===== src/rtl/vga_reader_pkg.sv =====
// Shared constants and types for the VGA pixel-buffer scanout block.
// Holds the 640x480@60 timing geometry, frame-buffer dimensions, the
// scanout state type and the RGB332 -> RGB888 colour expansion.
package vga_reader_pkg;

  localparam int unsigned H_VISIBLE = 640;
  localparam int unsigned H_FRONT   = 16;
  localparam int unsigned H_SYNC    = 96;
  localparam int unsigned H_BACK    = 48;
  localparam int unsigned H_TOTAL   = H_VISIBLE + H_FRONT + H_SYNC + H_BACK;

  localparam int unsigned V_VISIBLE = 480;
  localparam int unsigned V_FRONT   = 10;
  localparam int unsigned V_SYNC    = 2;
  localparam int unsigned V_BACK    = 33;
  localparam int unsigned V_TOTAL   = V_VISIBLE + V_FRONT + V_SYNC + V_BACK;

  localparam int unsigned FB_WIDTH  = 640;
  localparam int unsigned FB_DEPTH  = 307200;
  localparam int unsigned ADDR_W    = 19;
  localparam int unsigned CNT_W     = 10;

  typedef enum logic {IDLE, SCAN} state_t;

  // Replicate the high bits of each RGB332 field to fill 8 bits.
  function automatic logic [23:0] expand_rgb332(input logic [7:0] d);
    return {d[7:5], d[7:5], d[7:6],
            d[4:2], d[4:2], d[4:3],
            {4{d[1:0]}}};
  endfunction

endpackage


===== src/rtl/vga_buffer_reader_timing.sv =====
// vga_timing_gen: free-running horizontal/vertical raster counters.
// Ports:
//   clk, reset     - pixel clock, synchronous active-high reset
//   hsync_n        - raw horizontal sync (active low) for the current count
//   vsync_n        - raw vertical sync (active low) for the current count
//   visible_nxt    - the position the counters move to next is visible
//   frame_first    - counters are at h=0, v=0
//   frame_last     - counters are at the last position of the frame
module vga_timing_gen
  import vga_reader_pkg::*;
#(
  parameter int unsigned H_VIS = H_VISIBLE,
  parameter int unsigned H_FP  = H_FRONT,
  parameter int unsigned H_SW  = H_SYNC,
  parameter int unsigned H_BP  = H_BACK,
  parameter int unsigned V_VIS = V_VISIBLE,
  parameter int unsigned V_FP  = V_FRONT,
  parameter int unsigned V_SW  = V_SYNC,
  parameter int unsigned V_BP  = V_BACK
) (
  input  logic clk,
  input  logic reset,
  output logic hsync_n,
  output logic vsync_n,
  output logic visible_nxt,
  output logic frame_first,
  output logic frame_last
);

  localparam logic [CNT_W-1:0] H_LAST = CNT_W'(H_VIS + H_FP + H_SW + H_BP - 1);
  localparam logic [CNT_W-1:0] H_SS   = CNT_W'(H_VIS + H_FP);
  localparam logic [CNT_W-1:0] H_SE   = CNT_W'(H_VIS + H_FP + H_SW);
  localparam logic [CNT_W-1:0] H_VE   = CNT_W'(H_VIS);
  localparam logic [CNT_W-1:0] V_LAST = CNT_W'(V_VIS + V_FP + V_SW + V_BP - 1);
  localparam logic [CNT_W-1:0] V_SS   = CNT_W'(V_VIS + V_FP);
  localparam logic [CNT_W-1:0] V_SE   = CNT_W'(V_VIS + V_FP + V_SW);
  localparam logic [CNT_W-1:0] V_VE   = CNT_W'(V_VIS);

  logic [CNT_W-1:0] h_cnt, v_cnt, h_nxt, v_nxt;

  always_comb begin
    h_nxt = h_cnt + 1'b1;
    v_nxt = v_cnt;
    if (h_cnt == H_LAST) begin
      h_nxt = '0;
      v_nxt = (v_cnt == V_LAST) ? '0 : v_cnt + 1'b1;
    end
  end

  always_ff @(posedge clk) begin
    if (reset) begin
      h_cnt <= '0;
      v_cnt <= '0;
    end else begin
      h_cnt <= h_nxt;
      v_cnt <= v_nxt;
    end
  end

  assign hsync_n     = !((h_cnt >= H_SS) && (h_cnt < H_SE));
  assign vsync_n     = !((v_cnt >= V_SS) && (v_cnt < V_SE));
  assign visible_nxt = (h_nxt < H_VE) && (v_nxt < V_VE);
  assign frame_first = (h_cnt == '0) && (v_cnt == '0);
  assign frame_last  = (h_cnt == H_LAST) && (v_cnt == V_LAST);

endmodule


===== src/rtl/vga_buffer_reader.sv =====
// vga_buffer_reader: scans an RGB332 pixel buffer out to a VGA DAC.
// Ports:
//   clk, reset           - pixel clock, synchronous active-high reset
//   enable               - scanout request, sampled at the frame boundary
//   address2/chipselect2 - pixel-buffer read port (1-cycle read latency)
//   clken2/write2/writedata2 - port-2 controls, constant read-only use
//   readdata2            - RGB332 pixel byte for the previous address
//   vga_r/g/b            - expanded colour, zero while blanked
//   vga_hs_n/vga_vs_n    - active-low syncs aligned with colour
//   vga_blank_n          - high only for scanned visible pixels
//   frame_start          - one-cycle pulse aligned with pixel (0,0)
module vga_buffer_reader
  import vga_reader_pkg::*;
#(
  parameter int unsigned H_VIS = H_VISIBLE,
  parameter int unsigned H_FP  = H_FRONT,
  parameter int unsigned H_SW  = H_SYNC,
  parameter int unsigned H_BP  = H_BACK,
  parameter int unsigned V_VIS = V_VISIBLE,
  parameter int unsigned V_FP  = V_FRONT,
  parameter int unsigned V_SW  = V_SYNC,
  parameter int unsigned V_BP  = V_BACK
) (
  input  logic              clk,
  input  logic              reset,
  input  logic              enable,
  output logic [ADDR_W-1:0] address2,
  output logic              chipselect2,
  output logic              clken2,
  output logic              write2,
  output logic [7:0]        writedata2,
  input  logic [7:0]        readdata2,
  output logic [7:0]        vga_r,
  output logic [7:0]        vga_g,
  output logic [7:0]        vga_b,
  output logic              vga_hs_n,
  output logic              vga_vs_n,
  output logic              vga_blank_n,
  output logic              frame_start
);

  localparam logic [ADDR_W-1:0] LAST_ADDR = ADDR_W'(H_VIS * V_VIS - 1);

  logic   hs_raw_n, vs_raw_n, vis_nxt, frame_first, frame_last;
  state_t state, state_nxt;
  logic   hs1_n, vs1_n, de1, fs1;

  vga_timing_gen #(
    .H_VIS(H_VIS), .H_FP(H_FP), .H_SW(H_SW), .H_BP(H_BP),
    .V_VIS(V_VIS), .V_FP(V_FP), .V_SW(V_SW), .V_BP(V_BP)
  ) u_timing (
    .clk        (clk),
    .reset      (reset),
    .hsync_n    (hs_raw_n),
    .vsync_n    (vs_raw_n),
    .visible_nxt(vis_nxt),
    .frame_first(frame_first),
    .frame_last (frame_last)
  );

  assign clken2     = 1'b1;
  assign write2     = 1'b0;
  assign writedata2 = '0;

  // Mode only changes across the frame boundary, so a frame is never torn.
  always_comb begin
    state_nxt = state;
    if (frame_last) state_nxt = enable ? SCAN : IDLE;
  end

  always_ff @(posedge clk) begin
    if (reset) begin
      state       <= IDLE;
      chipselect2 <= 1'b0;
      address2    <= '0;
      hs1_n       <= 1'b1;
      vs1_n       <= 1'b1;
      de1         <= 1'b0;
      fs1         <= 1'b0;
      vga_hs_n    <= 1'b1;
      vga_vs_n    <= 1'b1;
      vga_blank_n <= 1'b0;
      frame_start <= 1'b0;
      vga_r       <= '0;
      vga_g       <= '0;
      vga_b       <= '0;
    end else begin
      state <= state_nxt;
      // Strobe is registered from the lookahead position so that it is
      // valid in the same cycle the counters hold that position.
      chipselect2 <= (state_nxt == SCAN) && vis_nxt;
      // The address register is the current read address: advance after
      // each read, hold through blanking and on the last pixel, clear at
      // the frame boundary.
      if (frame_last)
        address2 <= '0;
      else if (chipselect2 && (address2 != LAST_ADDR))
        address2 <= address2 + 1'b1;
      // Stage 1: read data arrives from the buffer this cycle.
      hs1_n <= hs_raw_n;
      vs1_n <= vs_raw_n;
      de1   <= chipselect2;
      fs1   <= frame_first;
      // Stage 2: colour captured alongside the delayed sync/blank.
      vga_hs_n    <= hs1_n;
      vga_vs_n    <= vs1_n;
      vga_blank_n <= de1;
      frame_start <= fs1;
      {vga_r, vga_g, vga_b} <= de1 ? expand_rgb332(readdata2) : '0;
    end
  end

endmodule


===== config.mk =====
export PLATFORM = ihp-sg13g2
export DESIGN_NAME = vga_buffer_reader
export DESIGN_NICKNAME = d
export VERILOG_FILES = /design/src/rtl/vga_reader_pkg.sv /design/src/rtl/vga_buffer_reader_timing.sv /design/src/rtl/vga_buffer_reader.sv
export SDC_FILE = /design/constraint.sdc
export NUM_CORES = 1
export LEC_CHECK = 0
export BUFFER_PORTS_ARGS = -buffer_cell sg13g2_buf_2
export CAP_MARGIN = 40
export CORE_MARGIN = 20
export CORE_UTILIZATION = 55
export CTS_BUF_LIST = sg13g2_buf_8
export CTS_CLUSTER_DIAMETER = 60
export DETAILED_ROUTE_END_ITERATION = 10
export GPL_ROUTABILITY_DRIVEN = 0
export PLACE_DENSITY = 0.9
export SLEW_MARGIN = 20
export SYNTH_ARGS = -nofsm -noshare
export SYNTH_HDL_FRONTEND = slang
export SYNTH_SLANG_ARGS = --single-unit

===== constraint.sdc =====
create_clock -name clk -period 3.48 [get_ports clk]
set_input_delay 0.174 -clock clk [delete_from_list [all_inputs] [get_ports clk]]
set_output_delay 0.174 -clock clk [all_outputs]
set_load 0.005 [all_outputs]

==> impl_metrics.yaml, run 1 <==
outcome:
  status: "finished, violations left"
  violations: "max-fanout violations"
floorplanning:
  die_area_um2: 18800
  floorplan.core_area_um2: 9160
  floorplan.io_pins: 69
  die-height_um: 137
  chipWidth_um: 137
  initial_core_util_pct: 56.8
  taps: 0
  placement_rows: 25
synth:
  post-synth-top-area-fraction_pct: 53.7
  synth.area.mux_share_pct: 0.697
  synth_compound_gate_area_share_pct: 5.33
  main_combinational_cell_family_by_area_after_synthesis: "simple AND/OR/NAND/NOR gates"
  ff_latch_count_synth: 57
  part_of_the_yosys_area_used_for_sequential_elements_pct: 53.7
  yosys_warnings: 1
  synth_area_leader_cell: "dfrbpq_1"
  synth_ff_type: "dfrbpq_1"
  avgSynthCellArea_um2: 17.1
  synth_top_cells_by_area: "dfrbpq_1 54%, nor2_1 4.5%, xnor2_1 4.5%"
  synth_xor_xnor_area_share_pct: 6.97
  post_synth_and_or_nand_nor_area_fraction_pct: 25.8
  synth_cell_types: 33
  syn_area_um2: 5200
  syn-instance-count: 305
route:
  wire_per_inst_um: 20.9
  vias: 2262
  detailedRoute.firstIterationViolations: 185
  wl_metal3_um: 3830
  routed-wl-metal4_um: 288
  drt-total-wl_um: 8930
  drt-metal2-wl_um: 4810
  drtAntennaViolNets: 0
  drt-vias-per-instance: 5.30
  route.detailed.drc: 0
  drt-pass1-iter-count: 4
timing:
  fin_tns_setup_ns: 0
  final_hold_violation_count: 0
  finalWorstPathRequiredPeriod_ns: 1.44
  final.setup.worst_slack_ns: 2.04
  worstMarginPinSlew_ns: 0.361
  clock_skew_ns: 0.00254
  finalSetupViolCount: 0
  timing.fmax_mhz: 693
  layout_worst_path_cycle_share_pct: 41.5
  number_of_max_fanout_violations_in_the_final_report: 1
  report.final.slew_viol_count: 0
  rsz_0062_raised_after_global_routing: "no"
  slew_headroom_pct: 85.6
  timing.hold.ws_ns: 0.102
critical_path:
  timing.critical_path.fanout_max: 8
  critical_path.endpoint_type: "flip-flop"
  worst_ep_arrival_time_ns: 1.53
  worst-setup-path-type: "flip-flop to flip-flop"
  worst_ep_required_time_ns: 3.57
  setup.worst_path.start_class: "flip-flop"
cts:
  cts.reportedPaths.clkPinSlew_ns: 0.03
  cts_inserted_buffers: 17
  h-tree-depth: 4
  clockBufferDepth: 2
  post-cts-setup-buffer-count: 0
  clock_sink_count: 57
  post_cts_resized: 0
  cts.hold.buffers_added: 0
  clk_latency_ns: 0.22
  cts_tree: "done"
  clockRootBuffer: "buf_8"
final_layout:
  multiInputGateArea_um2: 2020
  fillerInstances: 419
  fraction_of_final_layout_cells_with_drive_strength_greater_than_1_pct: 19.7
  nNetsFinal: 433
  post_layout_instance_count_excluding_filler_cells: 427
  syn2layout_area_growth_pct: 23.6
  insertedDiodeCount: 0
  final_cell_mix: "58 x tiehi, 58 x buf_2, 57 x dfrbpq_1"
  final_area_um2: 6430
  layout.area.seq_um2: 2790
grt:
  first_pass_grt_wire_length_um: 14300
  global_route.overflow_total: 0
  grt_antenna_before_repair: 0
  grt_max_degree: 17
  first_global_vias: 2259
  grt_usage_pct: 6.70
placement:
  post-dp-hpwl_um: 6930
  dpl_worst_slack_ns: 2.06
  placed_area_um2: 5990
  portBuffers: 58
  dp.cells: 403
worst_hold_path:
  worstHoldPathType: "primary input to flip-flop"
pwr:
  max-vdd-ir-drop_mv: 2.00
  power_density_nw_per_um2: 228
  static-leakage-power_nw: 208
flow_run:
  max-cap-violations: 0
[Yosys cell counts, types with 6 or more instances]
cell type	count
dfrbpq_1	57
nor2_1	32
buf_1	31
nand2_1	16
nor3_1	16
xnor2_1	16
and2_1	13
nand3_1	13
inv_1	12
nand4_1	12
o21ai_1	9
xor2_1	9
buf_2	7
or2_1	7
a21oi_1	6
a21oi_2	6
nor2b_1	6
nor4_1	6
or3_1	6
[worst paths after layout]
kind                              startpoint           to  slack, ns  depth (start not counted)
worst max-delay path            address2[10]  address2[3]       2.04                          6
worst min-delay path            readdata2[4]     vga_g[4]       0.10                          2
worst max register to register  address2[10]  address2[3]       2.04                          6
worst min register to register           fs1  frame_start       0.27                          1
[state kept, by name, summed over array words and instances (netlist names), 2 cells and up]
signal,cells
vga_r,3
u_timing.h_cnt,10
vga_b,2
u_timing.v_cnt,10
address2,19
vga_g,3
[critical path: stages (launching register included)]
cell	delay [ns]
dfrbpq_1	0.21
nand4_1	0.30
nor4_2	0.24
a21o_2	0.20
buf_1	0.18
or3_1	0.14
a21oi_2	0.05
[kinds of logic (layout without fill, tap and decap cells)]
| group | after synthesis | in the layout |
|---|---|---|
| DFF | 57 | 57 |
| xor gates and xnor gates | 25 | 25 |
| muxes | 2 | 2 |
| other | 2 | 67 |
| buffers and inverters | 51 | 108 |
| and+or+nand+nor | 143 | 143 |
| AOI/OAI and AO/OA | 25 | 25 |
[final cells by class]
type | count | share of cell area [%]
inverters | 12 | 1.02
repair buffers | 72 | 9.76
clock inverters | 7 | 0.593
multi-input cells | 195 | 31.4
tie cells | 67 | 7.56
flip-flops and latches | 57 | 43.4
clock buffers | 17 | 6.24
[power breakdown]
| part | internal (mW) | switching [mW] |
|---|---|---|
| sequential | 0.886 | 0.00249 |
| clock | 0.360 | 0.189 |
| combinational | 0.00787 | 0.0180 |
| total | 1.25 | 0.209 |
[stage by stage]
stage                     util, %  total power [mW]
after global placement       65.4             0.919
after global routing         70.2              1.50
after CTS                    70.2              1.47
after detailed placement     65.4             0.920
after floorplan                 -             0.915
final                        70.2              1.46
[metal layers]
| layer | share of wire [%] | GRT usage, % | vias to the layer above |
|---|---|---|---|
| Metal3 | 43 | 9.94 | 59 |
| Metal5 | 0 | 0 | - |
| Metal4 | 3.2 | 0.0739 | 0 |
| Metal2 | 54 | 17.8 | 978 |
| Metal1 | - | - | 1225 |
Note: power is estimated with default switching activity, not from simulation.
==> inputs of run 2 (changes only) <==
Settings changed: CORE_UTILIZATION 55 to 50, PLACE_DENSITY 0.9 to 0.87.
Clock period 3.48 ns to 1.31 ns, I/O delays scaled along.
==> impl_metrics.yaml, run 2 (synthesized netlist as in run 1, its figures left out) <==
timing:
  rsz_0062_raised_after_global_routing: "no"
  layout_worst_path_cycle_share_pct: 93.3
  timing.hold.ws_ns: 0.0590
  finalWorstPathRequiredPeriod_ns: 1.22
  clock_skew_ns: 0.00728
  number_of_max_fanout_violations_in_the_final_report: 1
  worstMarginPinSlew_ns: 0.227
  final_hold_violation_count: 0
  slew_headroom_pct: 90.9
  fin_tns_setup_ns: 0
  finalSetupViolCount: 0
  timing.fmax_mhz: 818
  report.final.slew_viol_count: 0
critical_path:
  timing.critical_path.max_delay_family: "simple AND/OR/NAND/NOR gates"
  reg2reg_depth: 6
  worst_ep_required_time_ns: 1.41
  cp_num_buf_inv: 1
  reg2reg_to: "address2[3]"
  timing.critical_path.fanout_max: 8
  worst-setup-path-type: "flip-flop to flip-flop"
  timing.critical_path.slowest_cell_delay_ns: 0.23
  worst_ep_arrival_time_ns: 1.32
  setup.worst_path.start_class: "flip-flop"
  timing.reg2reg.setup_slack_ns: 0.09
  critical_path.reg2reg.startpoint: "address2[10]"
  worst_path_max_delay_cell: "nor4_2"
  critical_path.endpoint_type: "flip-flop"
  path_cells: "nand4_1, nor4_2, a21o_2, buf_8, o21ai_1, a21oi_2"
grt:
  first_global_vias: 2316
  grt_usage_pct: 6.63
  first_pass_grt_wire_length_um: 14700
  grt_antenna_before_repair: 0
  grt_max_degree: 17
  global_route.overflow_total: 0
route:
  detailedRoute.firstIterationViolations: 147
  route.detailed.drc: 0
  drt-vias-per-instance: 5.24
  vias: 2353
  drtAntennaViolNets: 0
  drt-metal2-wl_um: 5280
  drt-pass1-iter-count: 4
  routed-wl-metal4_um: 315
  wire_per_inst_um: 21.4
  wl_metal3_um: 3980
  drt-total-wl_um: 9600
floorplanning:
  floorplan.io_pins: 69
  placement_rows: 26
  taps: 0
  floorplan.core_area_um2: 10000
  die_area_um2: 20200
  initial_core_util_pct: 52.0
  chipWidth_um: 142
  die-height_um: 142
final_layout:
  nNetsFinal: 455
  max_flop_register: "address2"
  biggestRegsByFlops: "address2 x19, u_timing.h_cnt x10, u_timing.v_cnt x10"
  syn2layout_area_growth_pct: 28.9
  layout_commonest_cell: "buf_2"
  insertedDiodeCount: 0
  final_area_um2: 6710
  largest_register_ffs: 19
  post_layout_instance_count_excluding_filler_cells: 449
  fillerInstances: 488
  fraction_of_final_layout_cells_with_drive_strength_greater_than_1_pct: 20.7
  final_cell_mix: "62 x buf_2, 58 x tiehi, 57 x dfrbpq_1"
pwr:
  max-vdd-ir-drop_mv: 4.98
  power_density_nw_per_um2: 584
  power.switching_fraction_pct: 14.5
  p_total_mw: 3.92
  static-leakage-power_nw: 244
  power.share.sequential_pct: 60.3
  cell_internal_pwr_mw: 3.35
  clkPwrFrac_pct: 37.5
  p_comb_share_pct: 2.2
  switchingPower_mw: 0.570
placement:
  post-dp-hpwl_um: 7120
  dp.cells: 414
  portBuffers: 58
  placed_area_um2: 6100
cts:
  cts.reportedPaths.clkPinSlew_ns: 0.03
  clk_latency_ns: 0.22
  clockRootBuffer: "buf_8"
  cts_tree: "done"
  clockBufferDepth: 2
  clock_sink_count: 57
  cts_inserted_buffers: 17
  h-tree-depth: 4
flow_run:
  max-cap-violations: 0
worst_hold_path:
  holdPathStages: 3
  worstHoldPathType: "primary input to flip-flop"
  min-delay-start: "enable"
  worstHoldEndpoint: "chipselect2"
outcome:
  status: "finished, violations left"
  violations: "max-fanout violations"
[run 2: power by group through the flow]
stage / clock network [mW] / registers (mW) / logic [mW]
after CTS: 1.50 / 2.36 / 0.0816
after floorplan: 0 / 2.38 / 0.0509
after detailed placement: 0 / 2.38 / 0.0659
final: 1.47 / 2.36 / 0.0864
after global placement: 0 / 2.38 / 0.0640
after global routing: 1.57 / 2.36 / 0.0985
[run 2: worst max-delay path by stage]
| stage | from | endpoint | slack [ns] | cells past startpoint |
|---|---|---|---|---|
| floorplan | address2[10] | address2[5] | 0.13 | 6 |
| detailed placement | u_timing.v_cnt[6] | address2[0] | 0.08 | 5 |
| finish | address2[10] | address2[3] | 0.09 | 6 |
| global placement | u_timing.v_cnt[6] | address2[0] | 0.11 | 5 |
| CTS | u_timing.h_cnt[0] | u_timing.v_cnt[8] | 0.07 | 6 |
| global route | address2[10] | address2[3] | 0.02 | 6 |
[run 2: timing repair]
action,4_1_cts,5_1_grt
hold endpoints to repair,8,0
gates resized for setup,0,3
hold buffers,8,0
setup buffers,0,3
endpoints found under the setup margin,0,9
[run 2: layout make-up]
type,count,area [µm²],share of cell area (%)
Clock inverter,7,38.1,0.568
Timing Repair Buffer,94,898,13.4
Inverter,12,65.3,0.974
Clock buffer,17,401,5.98
Multi-Input combinational cell,195,2020,30.2
Sequential cell,57,2790,41.6
Tie cell,67,486,7.25
[run 2: stage by stage]
stage | setup WS, ns | utilization (%)
after CTS | 0.0671 | 66.7
after floorplan | 0.132 | -
after global routing | 0.0175 | 67.1
after detailed placement | 0.0796 | 61.0
after global placement | 0.105 | 61.0
final | 0.0880 | 67.1
[run 2: layer usage]
layer	global-route usage [%]	share of wire, %	vias to the layer above
Metal5	0	0.20	-
Metal4	0.0705	3.3	2
Metal3	9.74	42	66
Metal1	-	-	1273
Metal2	17.7	55	1012
[run 2: tightest hold or removal path: stages]
cell and delay [ns]:
buf_2 0.06, nand3_1 0.05, a221oi_1 0.07
==> inputs of run 3 (changes only) <==
Settings changed: CELL_PAD_IN_SITES_DETAIL_PLACEMENT set to 0, CELL_PAD_IN_SITES_GLOBAL_PLACEMENT set to 1, CORE_UTILIZATION 50 to 40.
Clock period 1.31 ns to 1 ns, I/O delays scaled along.
==> impl_metrics.yaml, run 3 (synthesized netlist as in run 1, its figures left out) <==
pwr:
  power.share.sequential_pct: 59.2
  max-vdd-ir-drop_mv: 9.75
  p_comb_share_pct: 2.7
  power.switching_fraction_pct: 15.2
  cell_internal_pwr_mw: 4.43
  static-leakage-power_nw: 344
  switchingPower_mw: 0.795
  power_density_nw_per_um2: 666
  clkPwrFrac_pct: 38.1
  p_total_mw: 5.22
cts:
  cts_tree: "done"
  clockRootBuffer: "buf_8"
  clockBufferDepth: 2
  clk_latency_ns: 0.22
  clock_sink_count: 57
  cts_inserted_buffers: 17
  h-tree-depth: 4
  cts.reportedPaths.clkPinSlew_ns: 0.03
route:
  drtAntennaViolNets: 0
  drt-total-wl_um: 11400
  routed-wl-metal4_um: 511
  drt-metal2-wl_um: 6290
  detailedRoute.firstIterationViolations: 110
  drt-pass1-iter-count: 4
  drt-vias-per-instance: 4.97
  wl_metal3_um: 4610
  route.detailed.drc: 0
  vias: 2700
  wire_per_inst_um: 21.0
  highest_layer: "Metal4"
final_layout:
  insertedDiodeCount: 0
  biggestRegsByFlops: "address2 x19, u_timing.h_cnt x10, u_timing.v_cnt x10"
  nNetsFinal: 541
  fraction_of_final_layout_cells_with_drive_strength_greater_than_1_pct: 32.0
  max_flop_register: "address2"
  layout_commonest_cell: "buf_1"
  final_cell_mix: "79 x buf_1, 77 x buf_2, 58 x tiehi"
  final_area_um2: 7830
  syn2layout_area_growth_pct: 50.6
  largest_register_ffs: 19
  fillerInstances: 625
critical_path:
  worst_path_max_delay_cell: "and4_1"
  worst_ep_required_time_ns: 1.07
  timing.critical_path.max_delay_family: "simple AND/OR/NAND/NOR gates"
  critical_path.endpoint_type: "flip-flop"
  timing.critical_path.fanout_max: 3
  path_cells: "nor4_2, and4_1, buf_2, nand3_1, a221oi_1"
  timing.critical_path.slowest_cell_delay_ns: 0.23
  setup.worst_path.start_class: "flip-flop"
  cp_num_buf_inv: 1
  worst-setup-path-type: "flip-flop to flip-flop"
  worst_ep_arrival_time_ns: 1.21
outcome:
  violations: "max-fanout violations, negative setup slack"
  status: "finished, violations left"
grt:
  first_pass_grt_wire_length_um: 17700
  global_route.overflow_total: 0
  first_global_vias: 2749
  grt_usage_pct: 6.63
  grt_antenna_before_repair: 0
  grt_max_degree: 17
placement:
  post-dp-hpwl_um: 8080
  placed_area_um2: 6680
  portBuffers: 58
timing:
  report.final.slew_viol_count: 0
  finalWorstPathRequiredPeriod_ns: 1.14
  finalSetupViolCount: 33
  rsz_0062_raised_after_global_routing: "yes"
  final.setup.worst_slack_ns: -0.143
  layout_worst_path_cycle_share_pct: 114
  number_of_max_fanout_violations_in_the_final_report: 1
  timing.fmax_mhz: 875
  clock_skew_ns: 0.00553
  final_hold_violation_count: 0
  worstMarginPinSlew_ns: 0.179
  slew_headroom_pct: 92.9
floorplanning:
  die_area_um2: 23700
  taps: 0
  chipWidth_um: 154
  floorplan.io_pins: 69
  die-height_um: 154
  initial_core_util_pct: 41.7
  floorplan.core_area_um2: 12500
  placement_rows: 29
worst_hold_path:
  worstHoldPathType: "primary input to flip-flop"
flow_run:
  max-cap-violations: 0
[run 3: changes by cell type in the layout (fill, tap and decap cells not counted), moves of 8 or more]
cell / previous run / this run
buf_1: 21 / 79
buf_2: 62 / 77
buf_8: 18 / 29
dfrbpq_1: 57 / 39
dfrbpq_2: 0 / 18
inv_1: 19 / 27
nor2_1: 31 / 23
nor2_2: 1 / 9
nor3_1: 16 / 2
nor3_2: 1 / 15
[run 3: power groups by stage]
stage / sequential [mW] / combinational (mW) / clock, mW
global placement: 3.12 / 0.0996 / 0
global route: 3.09 / 0.156 / 2.13
floorplan: 3.12 / 0.0861 / 0
detailed placement: 3.12 / 0.102 / 0
CTS: 3.09 / 0.128 / 2.03
finish: 3.09 / 0.139 / 1.99
[run 3: routing by layer]
metal	vias to the layer above	global-route usage [%]
Metal1	1457	-
Metal2	1169	17.6
Metal5	-	0
Metal4	0	0.348
Metal3	74	9.63
[run 3: per-stage QoR]
step           TNS [ns]  setup slack, ns  cells  hold slack (ns)  util (%)
3_5_place_dp      -2.49           -0.147    476            0.202      53.6
5_1_grt           -4.79           -0.203    543           0.0633      62.8
6_report          -2.54           -0.143    543           0.0693      62.8
3_3_place_gp      -1.84           -0.147    476            0.201      53.6
2_1_floorplan     -1.41           -0.111    370            0.137         -
4_1_cts           -1.36          -0.0672    537           0.0448      61.3
[run 3: path summary, 6_finish.rpt]
path	cells past startpoint	slack, ns	endpoint	startpoint
max	5	-0.14	chipselect2	u_timing.v_cnt[6]
min	3	0.07	chipselect2	enable
max reg2reg	5	-0.14	chipselect2	u_timing.v_cnt[6]
min reg2reg	1	0.27	frame_start	fs1
[run 3: area by class of cell]
class	instances	area [µm²]	area share (%)
clock buffers	17	401	5.12
clock inverters	15	81.6	1.04
inverters	12	65.3	0.834
multi-input cells	195	2230	28.5
flip-flops and latches	57	2830	36.1
tie cells	67	486	6.21
repair buffers	180	1740	22.3
[run 3: what timing repair did]
action / CTS / global route
setup buffers: 21 / 13
hold buffers: 8 / 0
gates resized for setup: 40 / 26
endpoints found under the hold margin: 8 / 0
setup endpoints to repair: 36 / 38
pin swaps: 29 / 27
[run 3: tightest hold or removal path, stage by stage]
cell      delay [ns]
buf_2           0.06
nand3_1         0.06
a221oi_1        0.08
